===== src/rtl/hazard_pkg.sv =====
// rtl/hazard_pkg.sv - shared types and latency classes for the hazard unit
package hazard_pkg;

    // EX-stage operand source select
    typedef enum logic [1:0] {
        FWD_REG = 2'b00,
        FWD_W   = 2'b01,
        FWD_M   = 2'b10
    } fwd_sel_t;

    // Producer latency classes: cycles after leaving D until forwardable to EX
    localparam int LAT_ALU  = 0;
    localparam int LAT_LOAD = 1;
    localparam int LAT_MUL  = 4;
    localparam int LAT_DIV  = 8;

endpackage


===== src/rtl/scoreboard_array.sv =====
// rtl/scoreboard_array.sv - per-register latency scoreboard storage
//
// Ports:
//   clk, rst           clock, asynchronous active-low reset
//   freeze             hold every entry unchanged this edge
//   wr_en/addr/lat     merge a new producer latency into one entry
//   rd_addr_a/b        combinational read addresses
//   rd_lat_a/b         remaining latency of the addressed entries
module scoreboard_array #(
    parameter int REG_ADDR_WIDTH = 5,
    parameter int NUM_REGS       = 32,
    parameter int LAT_WIDTH      = 4
) (
    input  logic                      clk,
    input  logic                      rst,
    input  logic                      freeze,
    input  logic                      wr_en,
    input  logic [REG_ADDR_WIDTH-1:0] wr_addr,
    input  logic [LAT_WIDTH-1:0]      wr_lat,
    input  logic [REG_ADDR_WIDTH-1:0] rd_addr_a,
    input  logic [REG_ADDR_WIDTH-1:0] rd_addr_b,
    output logic [LAT_WIDTH-1:0]      rd_lat_a,
    output logic [LAT_WIDTH-1:0]      rd_lat_b
);

    logic [LAT_WIDTH-1:0] sb_q [NUM_REGS];
    logic [LAT_WIDTH-1:0] sb_d [NUM_REGS];

    always_comb begin
        sb_d = sb_q;
        if (!freeze) begin
            for (int i = 0; i < NUM_REGS; i++) begin
                if (sb_q[i] != '0) begin
                    sb_d[i] = sb_q[i] - LAT_WIDTH'(1);
                end
            end
            // Max-merge: a younger short producer never shortens an older long one
            if (wr_en && (wr_lat > sb_d[wr_addr])) begin
                sb_d[wr_addr] = wr_lat;
            end
        end
        sb_d[0] = '0;
    end

    always_ff @(posedge clk or negedge rst) begin
        if (!rst) begin
            for (int i = 0; i < NUM_REGS; i++) begin
                sb_q[i] <= '0;
            end
        end else begin
            sb_q <= sb_d;
        end
    end

    assign rd_lat_a = sb_q[rd_addr_a];
    assign rd_lat_b = sb_q[rd_addr_b];

endmodule


===== src/rtl/scoreboard_hazard_unit.sv =====
// rtl/scoreboard_hazard_unit.sv - latency-scoreboard hazard, forwarding and stall-count unit
//
// Ports:
//   clk, rst                      clock, asynchronous active-low reset
//   validD, rs1D, rs2D, useRs*D   decode-stage instruction sources
//   rdD, regWriteD, latD          decode-stage destination and producer latency
//   Rs1E, Rs2E, RdM, RdW, RegWrite* EX sources and MEM/WB destinations
//   redirectE, exBusy             taken branch in EX, busy multi-cycle unit
//   stallF/D/E, flushD/E          pipeline register control
//   ForwardAE/BE                  EX operand source select
//   stallCount                    saturating count of stallD cycles
module scoreboard_hazard_unit
    import hazard_pkg::*;
#(
    parameter int REG_ADDR_WIDTH = 5,
    parameter int NUM_REGS       = 32,
    parameter int MAX_LAT        = 8,
    parameter int LAT_WIDTH      = $clog2(MAX_LAT + 1),
    parameter int PERF_WIDTH     = 32
) (
    input  logic                      clk,
    input  logic                      rst,
    input  logic                      validD,
    input  logic [REG_ADDR_WIDTH-1:0] rs1D,
    input  logic [REG_ADDR_WIDTH-1:0] rs2D,
    input  logic                      useRs1D,
    input  logic                      useRs2D,
    input  logic [REG_ADDR_WIDTH-1:0] rdD,
    input  logic                      regWriteD,
    input  logic [LAT_WIDTH-1:0]      latD,
    input  logic [REG_ADDR_WIDTH-1:0] Rs1E,
    input  logic [REG_ADDR_WIDTH-1:0] Rs2E,
    input  logic [REG_ADDR_WIDTH-1:0] RdM,
    input  logic [REG_ADDR_WIDTH-1:0] RdW,
    input  logic                      RegWriteM,
    input  logic                      RegWriteW,
    input  logic                      redirectE,
    input  logic                      exBusy,
    output logic                      stallF,
    output logic                      stallD,
    output logic                      stallE,
    output logic                      flushD,
    output logic                      flushE,
    output logic [1:0]                ForwardAE,
    output logic [1:0]                ForwardBE,
    output logic [PERF_WIDTH-1:0]     stallCount
);

    localparam logic [LAT_WIDTH-1:0] MAX_LAT_L = LAT_WIDTH'(MAX_LAT);

    logic [LAT_WIDTH-1:0]  lat_rs1;
    logic [LAT_WIDTH-1:0]  lat_rs2;
    logic [LAT_WIDTH-1:0]  lat_wr;
    logic                  haz_d;
    logic                  issue;
    logic                  freeze;
    fwd_sel_t              fwd_a;
    fwd_sel_t              fwd_b;
    logic [PERF_WIDTH-1:0] stall_count_q;
    logic [PERF_WIDTH-1:0] stall_count_d;

    function automatic fwd_sel_t fwd_select(input logic [REG_ADDR_WIDTH-1:0] rs);
        if (RegWriteM && (RdM != '0) && (RdM == rs)) begin
            return FWD_M;
        end else if (RegWriteW && (RdW != '0) && (RdW == rs)) begin
            return FWD_W;
        end
        return FWD_REG;
    endfunction

    scoreboard_array #(
        .REG_ADDR_WIDTH (REG_ADDR_WIDTH),
        .NUM_REGS       (NUM_REGS),
        .LAT_WIDTH      (LAT_WIDTH)
    ) u_sb (
        .clk       (clk),
        .rst       (rst),
        .freeze    (freeze),
        .wr_en     (issue),
        .wr_addr   (rdD),
        .wr_lat    (lat_wr),
        .rd_addr_a (rs1D),
        .rd_addr_b (rs2D),
        .rd_lat_a  (lat_rs1),
        .rd_lat_b  (lat_rs2)
    );

    always_comb begin
        lat_wr = (latD > MAX_LAT_L) ? MAX_LAT_L : latD;
        haz_d  = validD && ((useRs1D && (rs1D != '0) && (lat_rs1 != '0)) ||
                            (useRs2D && (rs2D != '0) && (lat_rs2 != '0)));
        // A redirect kills the D instruction, so a busy unit only freezes without one
        freeze = exBusy && !redirectE;
        issue  = validD && !stallD && !redirectE && regWriteD && (rdD != '0);
    end

    // Priority: redirect > busy execute unit > RAW hazard; all quiet in reset
    always_comb begin
        stallF = 1'b0;
        stallD = 1'b0;
        stallE = 1'b0;
        flushD = 1'b0;
        flushE = 1'b0;
        if (rst) begin
            if (redirectE) begin
                flushD = 1'b1;
                flushE = 1'b1;
            end else if (exBusy) begin
                stallF = 1'b1;
                stallD = 1'b1;
                stallE = 1'b1;
            end else if (haz_d) begin
                stallF = 1'b1;
                stallD = 1'b1;
                flushE = 1'b1;
            end
        end
    end

    always_comb begin
        fwd_a     = fwd_select(Rs1E);
        fwd_b     = fwd_select(Rs2E);
        ForwardAE = rst ? fwd_a : FWD_REG;
        ForwardBE = rst ? fwd_b : FWD_REG;
    end

    always_comb begin
        stall_count_d = stall_count_q;
        if (stallD && (stall_count_q != '1)) begin
            stall_count_d = stall_count_q + PERF_WIDTH'(1);
        end
    end

    always_ff @(posedge clk or negedge rst) begin
        if (!rst) begin
            stall_count_q <= '0;
        end else begin
            stall_count_q <= stall_count_d;
        end
    end

    assign stallCount = stall_count_q;

endmodule

===== config.mk =====
export PLATFORM = asap7
export DESIGN_NAME = scoreboard_hazard_unit
export DESIGN_NICKNAME = d
export VERILOG_FILES = /design/src/rtl/hazard_pkg.sv /design/src/rtl/scoreboard_array.sv /design/src/rtl/scoreboard_hazard_unit.sv
export SDC_FILE = /design/constraint.sdc
export NUM_CORES = 1
export LEC_CHECK = 0
export ABC_CLOCK_PERIOD_IN_PS = 2090
export BUFFER_PORTS_ARGS = -buffer_cell BUFx2_ASAP7_75t_R
export CORE_UTILIZATION = 41
export CORNER = WC
export CTS_BUF_LIST = BUFx8_ASAP7_75t_R BUFx16f_ASAP7_75t_R
export DETAILED_ROUTE_END_ITERATION = 10
export HOLD_SLACK_MARGIN = 6.0
export PLACE_DENSITY = 0.57
export SLEW_MARGIN = 20
export SYNTH_ARGS = -nofsm -noshare
export SYNTH_HDL_FRONTEND = slang
export SYNTH_SLANG_ARGS = --single-unit

===== constraint.sdc =====
# times in ps, capacitances in fF
create_clock -name clk -period 2090 [get_ports clk]
set_clock_uncertainty 15 [all_clocks]
set_input_delay 209 -clock clk [delete_from_list [all_inputs] [get_ports clk]]
set_output_delay 209 -clock clk [all_outputs]
set_load 1 [all_outputs]

# Yosys cells after proc, flatten, opt, wreduce, memory -nomap -nowiden
# Cells that the tools add are included.
# totals
reg_bits	156
in_bits	49
output_inout_bits	41
elab_cells	239
# op_classes
addsub	32
order_cmp	6
eq_ne	5
muxes	101
n_bitwise	3
n_reduce_logical	60
# op_table
operator	n
2-to-1 mux 4 bit	71
nonzero test 4 bit	33
bitwise mux 128 bit	1
2-to-1 mux 124 bit	1
subtractor 4 x 1 -> 4 bit, second input constant	31
binary-select mux 4 bit (select 5 bit)	3
adder 32 x 1 -> 32 bit, second input constant	1
inequality test 32 bit, second input constant	1
nonzero test 5 bit	5
demux 4 bit (select 5 bit)	1
equality test 5 bit	4
logical AND 1 bit	19
greater-or-equal comparator 6 bit, second input constant	3
NOT 5 -> 6 bit	3
2-to-1 mux 1 bit	16
2-to-1 mux 2 bit	8
less-than comparator 6 x 1 -> 1 bit, second input constant	1
greater-than comparator 4 bit	1
greater-than comparator 4 bit, second input constant	1
zero test 1 bit	2
logical OR 1 bit	1

# Depth between registers and ports, before layout
# logic_depth
ltp_word	19
ltp_mapped	17
mapped_depth_nobuf	11

# Modules after synthesis
# From an unflattened synthesis, not the netlist that was laid out.
# unflattened
cells_unflattened	1908
area_unflattened_um2	232.566
# by_module_without_submodules
module	instances	cells_each	area_per_inst_um2	seq_area_each_um2
scoreboard_array	1	1677	199.775	47.006
scoreboard_hazard_unit	1	231	32.790	12.131

# Worst setup path before layout
# Ideal clock, no wire load.
# synth_path
kind	input-to-reg
startpoint	input rdD[0]
endpoint	register u_sb.sb_q[81] (netlist name)
setup_ps	33.0
t_arrival_ps	842.8
required_ps	2042.0
slack_ps	1199.2
stages	15
path_buffers	5
path_cell_list	BUFx3 -> BUFx6f -> OR2x2 -> AO21x1 -> OA211x2 -> AO32x1 -> OR5x1 -> OR4x1 -> OA31x2 -> BUFx6f -> AND3x1 -> BUFx3 -> NAND2x1 -> OA211x2 -> BUFx3
# synth_between
elab_chain_cells	7
word_cells_on_any_way	15
cone_classes	order compare (3); mux (7); bitwise (1); reduce/logical (4)
# synth_lines
item	line	rtl
start, declared	scoreboard_hazard_unit.sv:28	input logic [REG_ADDR_WIDTH-1:0] rdD,
NOT 5 -> 6 bit (implied by the code)	scoreboard_array.sv:38, scoreboard_array.sv:39	
binary-select mux 4 bit (select 5 bit), or another cell as far along	scoreboard_array.sv:38	if (wr_en && (wr_lat > sb_d[wr_addr])) begin
2-to-1 mux 4 bit (implied by the code) or logical AND 1 bit (tied branches)	scoreboard_array.sv:38, scoreboard_array.sv:39	
2-to-1 mux 4 bit, on equally long branches	scoreboard_array.sv:38, scoreboard_array.sv:39	
greater-than comparator 4 bit or demux 4 bit (select 5 bit) (tied branches)	scoreboard_array.sv:38, scoreboard_array.sv:39	
logical AND 1 bit or bitwise mux 128 bit (tied branches)	scoreboard_array.sv:38, scoreboard_array.sv:39	
2-to-1 mux 124 bit *	scoreboard_array.sv:38	
end signal, assigned by index	scoreboard_array.sv:48	sb_q[i] <= '0;
end signal, assigned	scoreboard_array.sv:51	sb_q <= sb_d;
end, declared	scoreboard_array.sv:26	logic [LAT_WIDTH-1:0] sb_q [NUM_REGS];
# Every way passes the cells marked *; elsewhere a longest branch is shown, timed or not. The select of a mux whose other input is x is not followed.
# A chain may end at the register's enable or synchronous reset.

# Final worst setup path
# layout_path
startpoint	input rdD[1]
endpoint	register u_sb.sb_q[81] (netlist name)
# Same word-level chain as after synthesis.

==> metrics.cfg <==
[run_status]
outcome=finished clean

[global_route]
grt_pass1_wl_mm=9.054
grt_pass1_vias=14380
grt_max_degree=75
grt-ovfl-total=0
grtUsageTotal_pct=13.29

[layout]
drive_above_1_share_pct=25.29
area_delta_synth_final_pct=8.132
fin_cells=1888
layout_commonest_cell=INVx1
fill_cells=2452
fin_util_pct=45.15
final_nets=1764
antenna_cells=0
final_cell_mix=INVx1 (164), DFFASRHQNx1 (156), TIEHIx1 (156)
stdcell_area_um2=213.3

[critical_path]
cp.arrival_ps=1274
crit_type=primary input to register
worstPathMaxFanout=28
cp_common_cell=BUFx2
cpPeakStageDelay_ps=120
critPathSlowestCell=AND2x2
crit_path_end_kind=register
critPathLaunchType=primary input
required_ps=2153
crit_chain=BUFx2, INVx1, AND2x2, AO33x2, OR2x2, AO32x1, OR5x1, OR4x1, OA31x2, BUFx2, AND3x1, NAND2x1, OA211x2

[timing]
setup_tns_ps=0
slew_headroom_pct=20.84
finalSetupViolCount=0
rsz0062_at_grt=no
finalHoldViolCount=0
min_period_over_period_pct=57.91
timing.final.ws_setup_ps=879.8
period_needed_ps=1210
drv_slew=0
worst-slew-pin-transition_ps=253.3
timing.fmax_ghz=0.8263

[synth]
synth-seq-cells=156
synth_warnings=1
syn_avg_cell_area_um2=0.1255
netlist_instances=1571
synth-compound-area-share_pct=28.19
synth_area_um2=197.2
synth_xor_area_share_pct=3.423
ys_seq_area_share_pct=29.98
yosys.area_share.simple_pct=28.89
synth_comb_area_leader=simple AND/OR/NAND/NOR gates
synth_ff_type=DFFASRHQNx1
yosys.area_share.adder_pct=0
async_flop_share_pct=100.0
ys_types=46

[floorplanning]
start_util_pct=41.75
num_rows=80
dieWidth_um=23.93
core_area_um2=472.4
die_y_um=23.93
top_level_ports=90
dieArea_um2=572.7

[power]
cellPowerDensity_nw_per_um2=1427
p_leak_nw=2221
ir_drop_v=0.001132

[cts]
cts-resized-gates=0
clk_latency_ps=121
path_clk_slew_ps=20
clk_path_buf_depth=2
post-cts-setup-buffers=0
hold_buffers=0
cts_max_level=4
cts_tree=done
cts-root-buf=BUFx8
clock-sinks=156
numCtsBuffers=17

[flow_run]
max-cap-violations=0

[detailed_routing]
drc=0
final_antenna_net_count=0
drtPass1Iterations=7
vias=17290
wirelength_mm=6.390
drtIter0Drc=670
via_per_inst=9.160
wl_per_cell_um=3.385

[placement]
dp_hpwl_mm=4.531
routabilityCongestion=0.6522
place_area_um2=205.3
port-buffer-count=89
dpl_worst_slack_ps=803.2
dp.cells=1852

[worst_hold_path]
hp-class=register to register

-- sequential cells by signal, summed over array words and instances, names as in the netlist --
signal / flops
u_sb.sb_q: 124
stallCount: 32
-- critical path, delay by kind of cell --
kind | cells | cell delay [ps]
AND/OR/NAND/NOR | 6 | 478
AO/OA/AOI/OAI | 4 | 292
buffers and inverters | 3 | 263
-- report_power, final --
group,total (mW),switching [mW],internal [mW]
Combinational,0.123,0.0609,0.0608
Clock,0.0829,0.0352,0.0475
Sequential,0.0981,0.0249,0.0729
Total,0.304,0.121,0.181
-- synth_stat cells (all sizes together), types with 8 or more instances --
cell,count,area [um2]
NAND2,98,8.573
BUF,142,11.53
AOI211,16,2.799
OR2,42,3.674
OAI21,35,4.082
XNOR2,41,6.590
DFFASRHQN,156,59.14
AO22,10,1.312
AO32,29,3.383
AO21,105,9.185
OA211,59,6.882
NOR2,74,6.532
AND5,21,2.449
AND4,67,6.882
AOI221,12,2.449
OR4,31,3.164
OAI22,13,1.895
OR5,8,0.9331
OA21,66,6.736
INV,164,7.188
AOI21,22,2.566
AND3,99,8.661
NOR3,17,2.726
OR3,85,7.436
AO221,65,9.477
AND2,57,4.986
-- stage by stage --
step | hold slack, ps | total power [mW]
after global placement | 76.48 | 0.2189
after CTS | 75.82 | 0.3030
after detailed placement | 77.66 | 0.2194
final | 76.61 | 0.3044
after floorplan | 72.25 | 0.2030
after global routing | 73.67 | 0.3140
-- cells by family (layout without fill, tap and decap cells) --
family | count (synthesis) | after routing
and+or+nand+nor | 605 | 605
other | 1 | 156
xor gates and xnor gates | 42 | 42
DFF | 156 | 156
AOI/OAI and AO/OA | 461 | 461
buffers and inverters | 306 | 308
-- final cells by class --
cell class,count,area (um2),share of cell area [%]
clock inverter,14,1.618,0.7589
tap,160,4.666,2.188
timing repair buffer,112,9.025,4.232
multi-input combinational,1108,119.3,55.95
clock buffer,18,5.482,2.571
sequential,156,59.14,27.73
inverter,164,7.188,3.370
tie,156,6.823,3.200
-- final timing paths --
check / from / endpoint / slack [ps] / cells after the start
worst min-delay path: stallCount[6] / stallCount[6] / 77 / 1
worst max register to register: u_sb.sb_q[72] / u_sb.sb_q[81] / 1077 / 12
max in group asynchronous: rst / u_sb.sb_q[55] / 1698 / 3
min in group asynchronous: rst / u_sb.sb_q[120] / 80 / 1
worst max-delay path: rdD[1] / u_sb.sb_q[81] / 880 / 13
worst min register to register: stallCount[6] / stallCount[6] / 77 / 1
-- layer usage --
metal  part of all wire (%)  track usage [%]  up-vias  wire length, um
M6                        0                0        0                0
M3                       48            26.47     1621             3069
M4                       14            4.528      195              908
M1                        -                -     5859                -
M7                        0                0        -                0
M2                       34            30.51     9617             2201
M5                      3.3            3.633        2              210
Note: power is estimated with default switching activity, not from simulation.
